--- src/rtl/rv_mem_pkg.sv ---
// -----------------------------------------------------------------------------
// rv_mem_pkg
// Shared types and helpers for the memory-access stage and its consumers.
//   mem_size_e  : funct3 access-size encodings (B, H, W, BU, HU).
//   mem_state_e : memory-access FSM states.
//   BYTE_LANES  : byte lanes per data word.
//   store_be / store_wdata / is_misaligned : store lane steering and the
//   alignment test used by the optional misaligned-access trap.
// Size codes outside the five legal encodings decode as a full word.
// -----------------------------------------------------------------------------
package rv_mem_pkg;

  localparam int MEM_DATA_WIDTH = 32;
  localparam int BYTE_LANES     = MEM_DATA_WIDTH / 8;

  typedef enum logic [2:0] {
    MEM_B  = 3'b000,
    MEM_H  = 3'b001,
    MEM_W  = 3'b010,
    MEM_BU = 3'b100,
    MEM_HU = 3'b101
  } mem_size_e;

  typedef enum logic [1:0] {
    MEM_IDLE = 2'd0,
    MEM_REQ  = 2'd1,
    MEM_WAIT = 2'd2
  } mem_state_e;

  function automatic logic [BYTE_LANES-1:0] store_be(input logic [2:0] size,
                                                      input logic [1:0] offset);
    logic [BYTE_LANES-1:0] be;
    case (size)
      MEM_B, MEM_BU: be = 4'b0001 << offset;
      MEM_H, MEM_HU: be = 4'b0011 << {offset[1], 1'b0};
      default:       be = 4'b1111;
    endcase
    return be;
  endfunction

  // Replicate the operand into every lane it could land in so the byte
  // enables alone select the target bytes.
  function automatic logic [MEM_DATA_WIDTH-1:0] store_wdata(input logic [2:0] size,
                                                           input logic [MEM_DATA_WIDTH-1:0] data);
    logic [MEM_DATA_WIDTH-1:0] wdata;
    case (size)
      MEM_B, MEM_BU: wdata = {4{data[7:0]}};
      MEM_H, MEM_HU: wdata = {2{data[15:0]}};
      default:       wdata = data;
    endcase
    return wdata;
  endfunction

  function automatic logic is_misaligned(input logic [2:0] size,
                                         input logic [1:0] offset);
    logic mis;
    case (size)
      MEM_B, MEM_BU: mis = 1'b0;
      MEM_H, MEM_HU: mis = offset[0];
      default:       mis = (offset != 2'b00);
    endcase
    return mis;
  endfunction

endpackage

--- src/rtl/mem_load_align.sv ---
// -----------------------------------------------------------------------------
// mem_load_align
// Combinational load-data extraction: selects the byte or halfword at the
// access offset within the returned word and sign- (B, H) or zero- (BU, HU)
// extends it; word and unsupported sizes pass the word through. Also used by
// write-back forwarding.
// Ports:
//   i_rdata  : word returned by data memory
//   i_offset : address bits [1:0] of the access
//   i_size   : funct3 access size
//   o_data   : aligned, extended load result
// -----------------------------------------------------------------------------
module mem_load_align
  import rv_mem_pkg::*;
(
  input  logic [MEM_DATA_WIDTH-1:0] i_rdata,
  input  logic [1:0]                i_offset,
  input  logic [2:0]                i_size,
  output logic [MEM_DATA_WIDTH-1:0] o_data
);

  logic [7:0]  byte_sel;
  logic [15:0] half_sel;
  logic        sign_ext;

  assign byte_sel = i_rdata[{i_offset, 3'b000} +: 8];
  assign half_sel = i_rdata[{i_offset[1], 4'b0000} +: 16];
  // funct3[2] marks the unsigned variants.
  assign sign_ext = ~i_size[2];

  always_comb begin
    // NOTE: assign a default before any branch so no path leaves o_data unassigned (which would infer a latch).
    o_data = i_rdata;
    case (i_size)
      MEM_B, MEM_BU: o_data = {{24{sign_ext & byte_sel[7]}}, byte_sel};
      MEM_H, MEM_HU: o_data = {{16{sign_ext & half_sel[15]}}, half_sel};
      default:       o_data = i_rdata;
    endcase
  end

endmodule

--- src/rtl/i_memory_access.sv ---
// -----------------------------------------------------------------------------
// i_memory_access
// Memory-access stage of the five-stage RISC-V pipeline. Non-memory ops pass
// the ALU result to write-back in one cycle; loads and stores run a
// request/response handshake with data memory while stalling upstream.
// Optional feature macro: MEM_MISALIGN_TRAP_EN (misaligned H/W accesses issue
// no request and are flagged on o_IM_misaligned).
// Ports:
//   i_clk, i_reset_n            : clock, asynchronous active-low reset
//   i_IE_*, i_ctrl_*            : instruction from execute
//   o_stall                     : upstream must hold while an access is open
//   o_dmem_req/we/addr/wdata/be : registered memory request, held until ready
//   i_dmem_ready                : memory accepts the request
//   i_dmem_rvalid/rdata         : load response
//   o_IM_valid/result/rd_addr   : one registered result pulse per instruction
//   o_IM_misaligned             : misaligned flag (MEM_MISALIGN_TRAP_EN only)
// -----------------------------------------------------------------------------
module i_memory_access
  import rv_mem_pkg::*;
#(
  parameter  int DATA_WIDTH     = 32,
  parameter  int REG_FILE_DEPTH = 32,
  localparam int REG_FILE_ADDR  = $clog2(REG_FILE_DEPTH)
) (
  input  logic                      i_clk,
  input  logic                      i_reset_n,
  input  logic                      i_IE_valid,
  input  logic [DATA_WIDTH-1:0]     i_IE_result,
  input  logic [DATA_WIDTH-1:0]     i_IE_data_write,
  input  logic                      i_ctrl_mem_read,
  input  logic                      i_ctrl_mem_write,
  input  logic [2:0]                i_ctrl_mem_size,
  input  logic [REG_FILE_ADDR-1:0]  i_ctrl_rd_addr,
  output logic                      o_stall,
  output logic                      o_dmem_req,
  input  logic                      i_dmem_ready,
  output logic                      o_dmem_we,
  output logic [DATA_WIDTH-1:0]     o_dmem_addr,
  output logic [DATA_WIDTH-1:0]     o_dmem_wdata,
  output logic [DATA_WIDTH/8-1:0]   o_dmem_be,
  input  logic                      i_dmem_rvalid,
  input  logic [DATA_WIDTH-1:0]     i_dmem_rdata,
  output logic                      o_IM_valid,
  output logic [DATA_WIDTH-1:0]     o_IM_result,
  output logic [REG_FILE_ADDR-1:0]  o_IM_rd_addr
`ifdef MEM_MISALIGN_TRAP_EN
  ,
  output logic                      o_IM_misaligned
`endif
);

  mem_state_e               state, next_state;
  logic                     is_mem;
  logic                     trap;
  logic [2:0]               size_q;
  logic [1:0]               offset_q;
  logic [REG_FILE_ADDR-1:0] rd_q;
  logic [DATA_WIDTH-1:0]    load_data;

  assign is_mem  = i_ctrl_mem_read | i_ctrl_mem_write;
  assign o_stall = (state != MEM_IDLE);

`ifdef MEM_MISALIGN_TRAP_EN
  assign trap = is_misaligned(i_ctrl_mem_size, i_IE_result[1:0]);
`else
  assign trap = 1'b0;
`endif

  mem_load_align u_load_align (
    .i_rdata  (i_dmem_rdata),
    .i_offset (offset_q),
    .i_size   (size_q),
    .o_data   (load_data)
  );

  // NOTE: sequential state uses non-blocking (<=) so every flop samples pre-edge values.
  always_ff @(posedge i_clk or negedge i_reset_n) begin
    if (!i_reset_n) state <= MEM_IDLE;
    else            state <= next_state;
  end

  always_comb begin
    next_state = state;
    case (state)
      MEM_IDLE: if (i_IE_valid && is_mem && !trap) next_state = MEM_REQ;
      MEM_REQ:  if (i_dmem_ready) next_state = o_dmem_we ? MEM_IDLE : MEM_WAIT;
      MEM_WAIT: if (i_dmem_rvalid) next_state = MEM_IDLE;
      default:  next_state = MEM_IDLE;
    endcase
  end

  always_ff @(posedge i_clk or negedge i_reset_n) begin
    if (!i_reset_n) begin
      o_dmem_req   <= 1'b0;
      o_dmem_we    <= 1'b0;
      o_dmem_addr  <= '0;
      o_dmem_wdata <= '0;
      o_dmem_be    <= '0;
      o_IM_valid   <= 1'b0;
      o_IM_result  <= '0;
      o_IM_rd_addr <= '0;
      size_q       <= '0;
      offset_q     <= '0;
      rd_q         <= '0;
    end else begin
      o_IM_valid <= 1'b0;
      case (state)
        MEM_IDLE: begin
          if (i_IE_valid) begin
            if (!is_mem || trap) begin
              o_IM_valid   <= 1'b1;
              o_IM_result  <= trap ? '0 : i_IE_result;
              o_IM_rd_addr <= i_ctrl_rd_addr;
            end else begin
              // A store wins when both read and write are set.
              o_dmem_req   <= 1'b1;
              o_dmem_we    <= i_ctrl_mem_write;
              o_dmem_addr  <= {i_IE_result[DATA_WIDTH-1:2], 2'b00};
              o_dmem_wdata <= store_wdata(i_ctrl_mem_size, i_IE_data_write);
              o_dmem_be    <= i_ctrl_mem_write ? store_be(i_ctrl_mem_size, i_IE_result[1:0])
                                               : 4'b1111;
              size_q       <= i_ctrl_mem_size;
              offset_q     <= i_IE_result[1:0];
              rd_q         <= i_ctrl_rd_addr;
            end
          end
        end
        MEM_REQ: begin
          if (i_dmem_ready) begin
            o_dmem_req <= 1'b0;
            if (o_dmem_we) begin
              o_IM_valid   <= 1'b1;
              o_IM_result  <= '0;
              o_IM_rd_addr <= rd_q;
            end
          end
        end
        MEM_WAIT: begin
          if (i_dmem_rvalid) begin
            o_IM_valid   <= 1'b1;
            o_IM_result  <= load_data;
            o_IM_rd_addr <= rd_q;
          end
        end
        default: o_dmem_req <= 1'b0;
      endcase
    end
  end

`ifdef MEM_MISALIGN_TRAP_EN
  always_ff @(posedge i_clk or negedge i_reset_n) begin
    if (!i_reset_n) o_IM_misaligned <= 1'b0;
    else            o_IM_misaligned <= (state == MEM_IDLE) && i_IE_valid && is_mem && trap;
  end
`endif

endmodule

--- config.mk ---
export PLATFORM = ihp-sg13g2
export DESIGN_NAME = i_memory_access
export DESIGN_NICKNAME = d
export VERILOG_FILES = /design/src/rtl/rv_mem_pkg.sv /design/src/rtl/mem_load_align.sv /design/src/rtl/i_memory_access.sv
export SDC_FILE = /design/constraint.sdc
export NUM_CORES = 1
export LEC_CHECK = 0
export ABC_AREA = 1
export BUFFER_PORTS_ARGS = -buffer_cell sg13g2_buf_2
export CORE_MARGIN = 22
export CORE_UTILIZATION = 56
export DETAILED_ROUTE_END_ITERATION = 10
export PLACE_DENSITY = 0.88
export REMOVE_ABC_BUFFERS = 1
export SLEW_MARGIN = 20
export SYNTH_ARGS = -nofsm -noshare
export SYNTH_HDL_FRONTEND = slang
export SYNTH_SLANG_ARGS = --single-unit
--- constraint.sdc ---
create_clock -name i_clk -period 2.8 [get_ports i_clk]
set_input_delay 0.56 -clock i_clk [delete_from_list [all_inputs] [get_ports i_clk]]
set_output_delay 0.56 -clock i_clk [all_outputs]
set_load 0.01 [all_outputs]
Word level (Yosys, flattened, before mapping)
Index checks and enable logic that the tools add are counted.
- flip-flop bits (word level): 118
- output and inout bits: 109
- equality and inequality tests: 15
- shift operators: 4
- muxes and demuxes: 31
- bitwise logic cells: 5
- reduce and logical (&&, ||, !) cells: 14
- operators with widths (kind ; number):
    $mux W32 ; 5
    $pmux W32 S2 ; 2
    $pmux W32 S3 ; 1
    $shiftx A32 B6 Y16 ; 1
    $shiftx A32 B6 Y8 ; 1
    $mux W5 ; 5
    $pmux W5 S3 ; 1
    $ne A2 B2 Y1 const B ; 7
    $eq A3 B3 Y1 const B ; 4
    $mux W1 ; 8
    $mux W2 ; 4
    $pmux W4 S2 ; 1
    $reduce_or A2 Y1 ; 4
    $eq A3 B1 Y1 const B ; 2
    $logic_not A3 Y1 ; 2
    $pmux W1 S3 ; 2
    $pmux W2 S3 ; 1
    $reduce_and A3 Y1 ; 2
    $reduce_and A6 Y1 ; 1
    $mux W4 ; 1
    $reduce_and A4 Y1 ; 1
    $shl A1 B2 Y4 const A ; 1
    $shl A2 B2 Y4 const A ; 1
    $reduce_bool A3 Y1 ; 1
    8 further kinds ; 10

Depth between registers and ports, before layout
Gate-level depths: netlist of the first run.
- depth after elaboration: 5
- gate-level depth with buffers: 11

Cells and area by module
A second synthesis of the first run with hierarchy kept.
- cells, all modules: 755
- area, all modules: 11806.0 um^2
- by module, submodules not included (module ; times used ; cells each ; area each (um^2) ; sequential area each (um^2)):
    i_memory_access ; 1 ; 622 ; 10525.2 ; 5780.7
    mem_load_align ; 1 ; 133 ; 1280.7 ; 0.0

Least setup slack after synthesis of the first run
Ideal clock, no wire load.
- kind: input -> register
- start point: in i_ctrl_mem_write
- end point: reg o_IM_result[30]
- setup time: 122 ps
- data arrival time: 1233 ps
- required time: 2678 ps
- slack: 1445 ps
- cell stages on the path: 9
- cell sequence: inv_1 nand3_1 nand2_1 nand3b_1 buf_2 buf_4 buf_8 a21oi_1 a21oi_2
- word-level cells in the longest chain between the ends: 3
- RTL lines (item ; RTL line ; text):
    start: declaration ; i_memory_access.sv:31 ; input logic i_ctrl_mem_write,
    $or A1 B1 Y1 ; i_memory_access.sv:60 ; assign is_mem = i_ctrl_mem_read | i_ctrl_mem_write;
    $ne A2 B2 Y1 (no source line) ; n/a ;
    $reduce_and A6 Y1 (no source line) ; n/a ;
    end signal: assignment ; i_memory_access.sv:112 ; o_IM_result <= trap ? '0 : i_IE_result;
    end signal: assignment ; i_memory_access.sv:141 ; o_IM_result <= load_data;
    end: declaration ; i_memory_access.sv:44 ; output logic [DATA_WIDTH-1:0] o_IM_result,
No other way between the ends.
A chain may end at the register's enable or synchronous reset.

Worst setup path in the final report of the first run
- start point: reg state[0]
- end point: reg o_IM_result[7]
- word-level cells in the longest chain between the ends: 3
- elaborated cells on any way between the ends: 11
- classes of those cells: 7 x eq/ne; 1 x mux; 3 x reduce/logical
- RTL lines (item ; RTL line ; text):
    start: declaration ; i_memory_access.sv:52 ; mem_state_e state, next_state;
    start signal: assignment ; i_memory_access.sv:79 ; else state <= next_state;
    $eq A2 B1 Y1, or another cell as far along ; i_memory_access.sv:107 ; case (state)
    $ne A2 B2 Y1 (no source line) or $reduce_bool A3 Y1 (tied branches) ; n/a ;
    $reduce_and A6 Y1 (no source line) ; n/a ;
Parallel ways exist; a longest one is shown, timed or not.

==> run_results.csv, run 1 <==
group,metric,value,unit
outcome,status,"finished with violations",
outcome,violations,"fanout limit",
detailed_routing,first_pass_iters,4,
layout,syn2layout_area_growth,32.18,%
die,die-area,34060,um2
placed_design,dp.final_hpwl,22390,um
placed_design,portBuffers,217,
global_route,grt_pass1_vias,5771,
sta,relSlewSlack,84.93,%
detailed_routing,drtIter0Drc,275,
detailed_routing,vias,5574,
worst_hold_path,hold_depth,2,
placed_design,place.gp.congestion,0.6066,
clock_network,cts_buffer_depth,3,
power,p_sw_share,28.91,%
power,p_per_area,608.8,nW/um2
critical_path,start_kind,"flop",
clock_network,root_buffer,"buf_8",
worst_hold_path,hold_end,"o_IM_rd_addr[0]",
global_route,antenna_found_initial,0,
detailed_routing,wl_per_cell,28.83,um
clock_network,cts_setup_buffers,0,
power,seq_power_share,42.6,%
die,die-height,184.5,um
global_route,grt_max_degree,17,
logic_synthesis,avgSynthCellArea,16.36,um2
critical_path,path_common_cell,"buf_1",
clock_network,cts_resized,0,
power,pwr-share-clk,26.6,%
critical_path,reg2reg_depth,10,
die,chipWidth,184.5,um
critical_path,cp_cell_sequence,"nor2_2, inv_1, nand2_2, nand2_1, nand3b_1, inv_4, buf_1, buf_1, nor2_1, a21oi_1",
sta,timing.final.crit_share,57.42,%
die,num_io_pins,220,
clock_network,clk_pin_slew,0.02,ns
logic_synthesis,synthesis.area,11060,um2
die,taps,0,
critical_path,worstReg2RegEnd,"o_IM_result[7]",
sta,rsz0062_at_grt,"no",
global_route,grt_overflow,0,
logic_synthesis,ys_seq_area_share,52.27,%
detailed_routing,drc,0,
clock_network,clock_sinks,118,
global_route,grtUsageTotal,11.14,%
sta,report.final.slew_viol_count,0,
detailed_routing,ant_nets,0,
die,initial_core_util,56.42,%
power,power.leakage,436.9,nW
critical_path,end_kind,"flop",
layout,drive_above_1_share,33.20,%
critical_path,reg2reg_setup_slack,1.19,ns
power,combPwrFrac,30.8,%
critical_path,max_stage_delay,0.27,ns
power,ir_drop,0.005304,V
sta,fin_ws,1.192,ns
detailed_routing,vias_per_cell,5.659,
critical_path,crit_required,3.03,ns
worst_hold_path,hp-class,"reg2reg",
sta,setup_violations,0,
sta,clock.fmax,622.0,MHz
worst_hold_path,hold_start,"o_IM_rd_addr[0]",
detailed_routing,drt-total-wl,28400,um
flow_run,max_cap_viol_count,0,
logic_synthesis,ys_warn_count,1,
power,p_sw,2.573,mW
logic_synthesis,synth.distinct_cells,30,
clock_network,ctsHoldBuffers,0,
layout,final_nets,1088,
layout,antenna_cells,0,
critical_path,r2r-start,"state[0]",
global_route,grt_pass1_wl,42210,um
logic_synthesis,synth_cells,676,
logic_synthesis,synth_seq_cells,118,
clock_network,clk_latency,0.36,ns
die,num_rows,37,
sta,fanout_violations,1,
sta,hold_violations,0,
power,total_power,8.901,mW
clock_network,numCtsBuffers,49,
critical_path,arrival,1.84,ns
sta,min_period,1.608,ns
die,core_area,19600,um2
sta,worst_slew_pin_slew,0.3779,ns
critical_path,cp_max_fo,8,
critical_path,cp_slowest_cell,"nand3b_1",
placed_design,pre_cts_ws,0.9249,ns
sta,clock_skew,0.008393,ns
power,p_int,6.328,mW
clock_network,cts_tree,"done",
critical_path,crit_type,"reg2reg",
clock_network,htreeDepth,5,
cells in the mapped netlist, drive strengths merged:
| library cell | number | area (um2) |
|---|---|---|
| a221oi | 1 | 14.52 |
| nand3b | 2 | 25.40 |
| nand2b | 2 | 18.14 |
| a21oi | 82 | 852.8 |
| a21o | 3 | 38.10 |
| mux2 | 41 | 743.9 |
| nor2b | 11 | 99.79 |
| dlygate4sd1 | 1 | 14.52 |
| dfrbpq | 118 | 5781 |
| a22oi | 7 | 75.94 |
| inv | 57 | 330.2 |
| nand2 | 147 | 1179 |
| buf | 41 | 499.0 |
| and2 | 4 | 36.29 |
| o21ai | 69 | 626.0 |
| tielo | 1 | 7.258 |
| nand3 | 21 | 190.5 |
| nor2 | 62 | 464.5 |
| nor3 | 5 | 52.62 |
| or2 | 1 | 10.89 |
cells in the final DEF, fill, tap and decap left out, drive strengths merged:
cell,instances
nor2,62
dfrbpq,118
nand2,147
buf,340
or2,1
a22oi,7
inv,67
a21o,3
tielo,2
a21oi,82
nand3,21
a221oi,1
nor2b,11
o21ai,69
nand2b,2
nand3b,2
mux2,41
nor3,5
and2,4
registers in the layout, indices dropped and copies added, names as in the netlist:
register and flops:
o_dmem_wdata 32, o_dmem_addr 30, o_IM_result 32, offset_q 2
o_dmem_we 1, o_dmem_req 1, rd_q 5, o_IM_rd_addr 5
size_q 3, state 2, o_IM_valid 1, o_dmem_be 4
power groups by stage:
stage	registers, mW	clock network [mW]	logic (mW)
finish	3.79	2.37	2.74
detailed placement	3.79	0	2.71
CTS	3.79	2.37	2.76
global route	3.85	2.46	3.04
global placement	3.77	0	2.62
floorplan	3.91	0	1.41
stage by stage:
step | cells | util, % | instance area [um2] | hold WS [ns] | TNS (ns)
floorplan | 635 | - | 10550 | 0.2696 | -4.627
global placement | 926 | 66.63 | 13060 | 0.2765 | 0
detailed placement | 926 | 66.63 | 13060 | 0.2823 | 0
CTS | 985 | 74.58 | 14620 | 0.2907 | 0
global route | 985 | 74.58 | 14620 | 0.3070 | 0
finish | 985 | 74.58 | 14620 | 0.2868 | 0
kinds of logic after synthesis:
family,Yosys count,share of synthesized area [%]
AOI/OAI and AO/OA,162,14.53
buffers and inverters,99,7.628
DFF,118,52.27
muxes,41,6.726
other,1,0.06562
and+or+nand+nor,255,18.78
routing by layer:
metal	global-route usage, %	wire length [um]
Metal5	0	17
Metal4	0.1202	837
Metal3	18.35	13360
Metal2	27.09	14190
worst max-delay path: cells and delay by family (launching register included):
kind | cells | cell delay, ns
AO/OA/AOI/OAI | 1 | 0.09
buffers and inverters | 4 | 0.56
flip-flops | 1 | 0.25
AND/OR/NAND/NOR | 5 | 0.58
area by class of cell:
cell class / instances / area, um2
clock inverter: 10 / 54.43
clock buffer: 49 / 1504
inverter: 57 / 330.2
fill: 851 / 4982
timing repair buffer: 291 / 2508
multi-input combinational: 458 / 4429
sequential: 118 / 5781
tie: 2 / 14.52
worst max-delay path by stage:
| stage | start | end | slack (ns) |
|---|---|---|---|
| 2_1_floorplan | i_ctrl_mem_write | o_dmem_wdata[16] | -0.30 |
| 3_3_place_gp | i_ctrl_mem_write | o_IM_result[18] | 1.01 |
| 3_5_place_dp | i_ctrl_mem_write | o_IM_result[7] | 0.92 |
| 4_1_cts | state[0] | o_IM_result[7] | 1.17 |
| 5_1_grt | state[0] | o_IM_result[7] | 0.99 |
| 6_report | state[0] | o_IM_result[7] | 1.19 |
(Power assumes the default switching activity.)
==> run 2, diff against run 1 <==
Settings changed: CORE_UTILIZATION 56 to 52, PLACE_DENSITY 0.88 to 0.82.
Clock period 2.8 ns to 1.5 ns, I/O delays scaled along.
==> run 2 against run 1 <==
Compared with the run above:
- the flow still finishes with violations (fanout limit)
- routed wire length rose by 3.2%
- non-clock buffer count rose by 16
- global-route usage fell by 0.41 points
- combinational power rose by 93%
- die area rose by 5.8%
- first-iteration DRC count rose by 28%
- critical path depth fell by 2
- critical endpoint is now o_IM_result[25]
==> run_results.csv, run 2 (same netlist as run 1, synthesis figures left out) <==
group,metric,value,unit
clock_network,numCtsBuffers,49,
sta,rsz0062_at_grt,"no",
global_route,grt_max_degree,17,
die,taps,0,
placed_design,dp.final_hpwl,23180,um
layout,antenna_cells,0,
critical_path,cp_cell_sequence,"nor2_2, inv_1, nand2_2, buf_1, buf_1, buf_1, a21oi_1, a21oi_2",
die,num_io_pins,220,
critical_path,arrival,1.62,ns
clock_network,root_buffer,"buf_8",
die,chipWidth,189.8,um
die,core_area,20890,um2
sta,setup_violations,0,
placed_design,place_inst,942,
global_route,grtUsageTotal,10.73,%
power,power.leakage,503.1,nW
clock_network,clk_latency,0.36,ns
clock_network,cts_setup_buffers,0,
layout,final_nets,1104,
sta,worst_hold_slack,0.1327,ns
layout,final_cell_mix,"buf_2, dfrbpq_1, nand2_1",
detailed_routing,wl_per_cell,29.27,um
layout,syn2layout_area_growth,33.86,%
clock_network,clock_sinks,118,
placed_design,place.gp.congestion,0.6185,
detailed_routing,first_pass_iters,4,
sta,fanout_violations,1,
sta,worst_slew_pin_slew,0.3263,ns
global_route,grt_overflow,0,
critical_path,crit_type,"reg2reg",
global_route,antenna_found_initial,0,
die,num_rows,38,
worst_hold_path,hp-class,"in2reg",
detailed_routing,vias,5657,
critical_path,start_kind,"flop",
power,ir_drop,0.01703,V
outcome,violations,"fanout limit",
power,p_per_area,1134,nW/um2
clock_network,ctsHoldBuffers,0,
global_route,grt_pass1_wl,42970,um
placed_design,portBuffers,217,
layout,final_area,14810,um2
clock_network,cts_tree,"done",
critical_path,reg2reg_setup_slack,0.12,ns
die,die-height,189.8,um
sta,relSlewSlack,86.99,%
die,die-area,36040,um2
clock_network,htreeDepth,5,
sta,hold_violations,0,
detailed_routing,ant_nets,0,
die,initial_core_util,52.94,%
detailed_routing,drtIter0Drc,352,
critical_path,max_stage_delay,0.22,ns
outcome,status,"finished with violations",
critical_path,crit_required,1.74,ns
sta,clock_skew,0.008605,ns
global_route,grt_pass1_vias,5855,
layout,final_common_cell,"buf_2",
flow_run,max_cap_viol_count,0,
critical_path,cp_slowest_cell,"dfrbpq_1",
sta,report.final.slew_viol_count,0,
clock_network,clk_pin_slew,0.03,ns
clock_network,cts_resized,0,
layout,fin_cells,1001,
sta,min_period,1.379,ns
detailed_routing,vias_per_cell,5.651,
detailed_routing,drc,0,
critical_path,cp_max_fo,8,
layout,largestRegisters,"o_IM_result (32), o_dmem_wdata (32), o_dmem_addr (30)",
detailed_routing,drt-total-wl,29300,um
layout,drive_above_1_share,33.97,%
clock_network,cts_buffer_depth,3,
sta,timing.final.crit_share,91.93,%
critical_path,end_kind,"flop",
sta,clock.fmax,725.2,MHz
placed_design,place_area,13250,um2
critical_path,path_common_cell,"buf_1",
-- run 2: cell types whose count changed in the layout (fill, tap and decap cells not counted), sizes merged --
cell  change
buf      +16
-- run 2: layout make-up --
class / count / area, um2
Sequential cell: 118 / 5781
Timing Repair Buffer: 307 / 2693
Tie cell: 2 / 14.52
Clock buffer: 49 / 1504
Multi-Input combinational cell: 458 / 4429
Fill cell: 966 / 6086
Clock inverter: 10 / 54.43
Inverter: 57 / 330.2
-- run 2: through the flow --
stage	setup TNS [ns]	power (mW)	setup slack (ns)	util, %
final	0	16.78	0.1211	70.87
after global routing	0	17.58	0.004491	70.87
after CTS	0	16.81	0.1272	70.87
after detailed placement	0	12.30	0.08888	63.41
after global placement	0	12.10	0.1688	63.38
after floorplan	-98.27	9.927	-1.336	-
-- run 2: power by group --
part | internal (mW) | total [mW] | switching, mW
clock network | 3.17 | 4.44 | 1.27
logic | 2.26 | 5.28 | 3.02
registers | 6.47 | 7.07 | 0.593
total | 11.9 | 16.8 | 4.88
-- run 2: final timing paths --
kind,cells past startpoint,start,to
min,3,i_ctrl_mem_size[2],size_q[2]
max,8,state[0],o_IM_result[25]
max in group asynchronous,3,i_reset_n,o_IM_result[4]
min reg2reg,2,o_dmem_wdata[22],o_dmem_wdata[22]
min in group asynchronous,1,i_reset_n,o_dmem_wdata[17]
max reg2reg,8,state[0],o_IM_result[25]
-- run 2: worst max-delay path, delay by kind of cell, from the launching register on --
family          cells  cell delay (ns)
simple gates        2             0.14
flops               1             0.22
buf+inv             4             0.66
compound gates      2             0.23
-- run 2: per-layer routing --
| layer | vias to the layer above | global-route usage (%) | part of all wire [%] | routed length [um] |
|---|---|---|---|---|
| Metal1 | 2954 | - | - | - |
| Metal2 | 2573 | 25.30 | 48 | 14180 |
| Metal3 | 130 | 18.22 | 49 | 14270 |
| Metal4 | 0 | 0.1744 | 2.9 | 856 |
| Metal5 | - | 0 | 0 | 0 |
==> run 3, diff against run 2 <==
Settings changed: CORE_UTILIZATION 52 to 47, GPL_TIMING_DRIVEN set to 0, PLACE_DENSITY 0.82 to 0.78.
Clock period 1.5 ns to 1.17 ns, I/O delays scaled along.
==> run 3 against run 2 <==
Compared with the run above:
- clock skew grew 0.0024 ns
- the run ends with fanout limit, setup timing unresolved
- via count grew 6.8%
- critical path type unchanged
- flip-flop and latch count is the same
- largest cell class unchanged
- final cell count grew 4.9%
- first-iteration DRC count shrank 5.4%
- worst hold slack lost 0.089 ns
- routed wire length grew 11%
==> run_results.csv, run 3 (same netlist as run 1, synthesis figures left out) <==
group,metric,value,unit
outcome,status,"finished with violations",
outcome,violations,"fanout limit, setup timing",
critical_path,cp-startpoint,"state[0]",
power,p_sw,6.955,mW
global_route,antenna_found_initial,0,
detailed_routing,ant_nets,0,
global_route,busiest_layer,"Metal2",
sta,tns,-3.095,ns
critical_path,reg2reg_setup_slack,-0.13,ns
global_route,grt_overflow,0,
sta,hold_violations,0,
placed_design,place.gp.congestion,0.6159,
critical_path,crit_type,"reg2reg",
detailed_routing,vias,6039,
global_route,grt_util_metal4,0.4813,%
global_route,metal3_usage,18.12,%
layout,largestRegisters,"o_IM_result (32), o_dmem_wdata (32), o_dmem_addr (30)",
layout,fillers,1049,
detailed_routing,vias_per_cell,5.751,
sta,report.final.slew_viol_count,0,
detailed_routing,drc,0,
detailed_routing,wl_per_cell,31.10,um
die,core_area,23150,um2
global_route,grt_pass1_vias,6111,
sta,setup_violations,37,
layout,seqCellArea,5790,um2
clock_network,cts_tree,"done",
die,initial_core_util,47.77,%
sta,worst_slew_pin_slew,0.4080,ns
layout,syn2layout_area_growth,45.88,%
critical_path,crit_required,1.42,ns
die,num_rows,40,
layout,drive_above_1_share,40.67,%
clock_network,htreeDepth,5,
sta,relSlewSlack,83.73,%
sta,clock_skew,0.01099,ns
global_route,grt_pass1_wl,46680,um
critical_path,arrival,1.55,ns
sta,rsz0062_at_grt,"yes",
layout,final_cell_mix,"buf_2, dfrbpq_1, nand2_1",
critical_path,r2r-start,"state[0]",
power,p_sw_share,29.30,%
die,taps,0,
clock_network,ctsHoldBuffers,0,
layout,antenna_cells,0,
placed_design,portBuffers,217,
clock_network,clk_pin_slew,0.03,ns
sta,worst_hold_slack,0.04371,ns
clock_network,clock_sinks,118,
layout,final_nets,1153,
clock_network,clk_latency,0.37,ns
critical_path,worstReg2RegEnd,"o_IM_result[6]",
power,pwr-share-clk,24.0,%
clock_network,numCtsBuffers,49,
power,power.leakage,599.9,nW
detailed_routing,first_pass_iters,4,
layout,final_common_cell,"buf_2",
placed_design,pre_cts_ws,-1.193,ns
power,seq_power_share,38.1,%
clock_network,root_buffer,"buf_8",
die,num_io_pins,220,
detailed_routing,drt-total-wl,32660,um
critical_path,cp_max_fo,7,
power,ir_drop,0.01873,V
clock_network,cts_buffer_depth,3,
critical_path,start_kind,"flop",
die,chipWidth,197.4,um
sta,fanout_violations,1,
critical_path,reg2reg_depth,14,
global_route,grtUsageTotal,10.88,%
detailed_routing,drtIter0Drc,333,
worst_hold_path,hp-class,"in2reg",
power,p_int,16.79,mW
placed_design,dp.final_hpwl,24030,um
critical_path,end_kind,"flop",
critical_path,crit_path_end,"o_IM_result[6]",
layout,multi_input_area,4596,um2
global_route,grt_util_metal2,25.76,%
sta,fin_ws,-0.1293,ns
sta,clock.fmax,769.7,MHz
die,die-area,38970,um2
power,p_per_area,1471,nW/um2
power,combPwrFrac,37.8,%
power,total_power,23.74,mW
global_route,grt_max_degree,17,
sta,timing.final.crit_share,111.1,%
sta,min_period,1.299,ns
die,die-height,197.4,um
flow_run,max_cap_viol_count,0,
[run 3: changes by cell type in the layout (fill, tap and decap cells not counted), moves of 3 or more]
cell	change
nand2_2	+16
dfrbpq_1	-5
buf_4	+11
nand2_1	-16
buf_8	+20
buf_16	+9
dfrbpq_2	+5
a21oi_1	-16
inv_1	-3
buf_2	+3
a21oi_2	+16
buf_1	+6
[run 3: cell type report]
type                       instances  share of cell area, %
clock buffer                      49                  9.322
multi-input combinational        458                  28.48
inverter                          57                  2.316
tie                                2                0.08996
timing repair buffer             356                  23.57
clock inverter                    10                 0.3373
sequential                       118                  35.88
[run 3: how the worst min path moves through the flow]
stage	startpoint	to	slack [ns]	cells after the start
floorplan	rd_q[0]	rd_q[0]	0.27	2
global placement	o_IM_rd_addr[1]	o_IM_rd_addr[1]	0.28	2
detailed placement	o_IM_rd_addr[0]	o_IM_rd_addr[0]	0.28	2
CTS	i_ctrl_mem_size[2]	size_q[2]	0.02	3
global route	i_ctrl_mem_size[2]	size_q[2]	0.03	3
finish	i_ctrl_mem_size[2]	size_q[2]	0.04	3
[run 3: metrics by stage]
| step | area (um2) | utilization, % | instances |
|---|---|---|---|
| after floorplan | 10550 | - | 635 |
| after global routing | 16140 | 69.69 | 1050 |
| after detailed placement | 13110 | 56.63 | 933 |
| final | 16140 | 69.69 | 1050 |
| after global placement | 12520 | 54.09 | 852 |
| after CTS | 15700 | 67.82 | 1017 |
[run 3: metal layers]
| metal | vias to the layer above | share of wire [%] | wire [um] |
|---|---|---|---|
| Metal5 | - | 0.024 | 8 |
| Metal4 | 2 | 3.6 | 1176 |
| Metal3 | 199 | 47 | 15440 |
| Metal2 | 2783 | 49 | 16030 |
| Metal1 | 3055 | - | - |
[run 3: repair_timing]
item,CTS,global route
setup buffers,29,35
pin swaps,10,11
setup endpoints to repair,95,80
resized for setup,143,45
[run 3: power by group through the flow]
stage	clock, mW	combinational (mW)	sequential, mW
after floorplan	0	3.38	9.35
after global placement	0	5.93	9.02
after detailed placement	0	6.80	8.99
after CTS	5.71	8.42	9.02
after global routing	5.95	9.69	9.20
final	5.70	8.98	9.06
[run 3: critical path, stage by stage, from the launching register on]
cell	delay (ns)
dfrbpq_2	0.20
nor2_2	0.06
inv_2	0.04
nand2_2	0.06
buf_8	0.09
nand2_2	0.03
nand3b_1	0.15
buf_2	0.13
buf_8	0.08
inv_8	0.03
buf_16	0.07
buf_16	0.07
o21ai_1	0.04
nor2_1	0.08
nor2_1	0.04
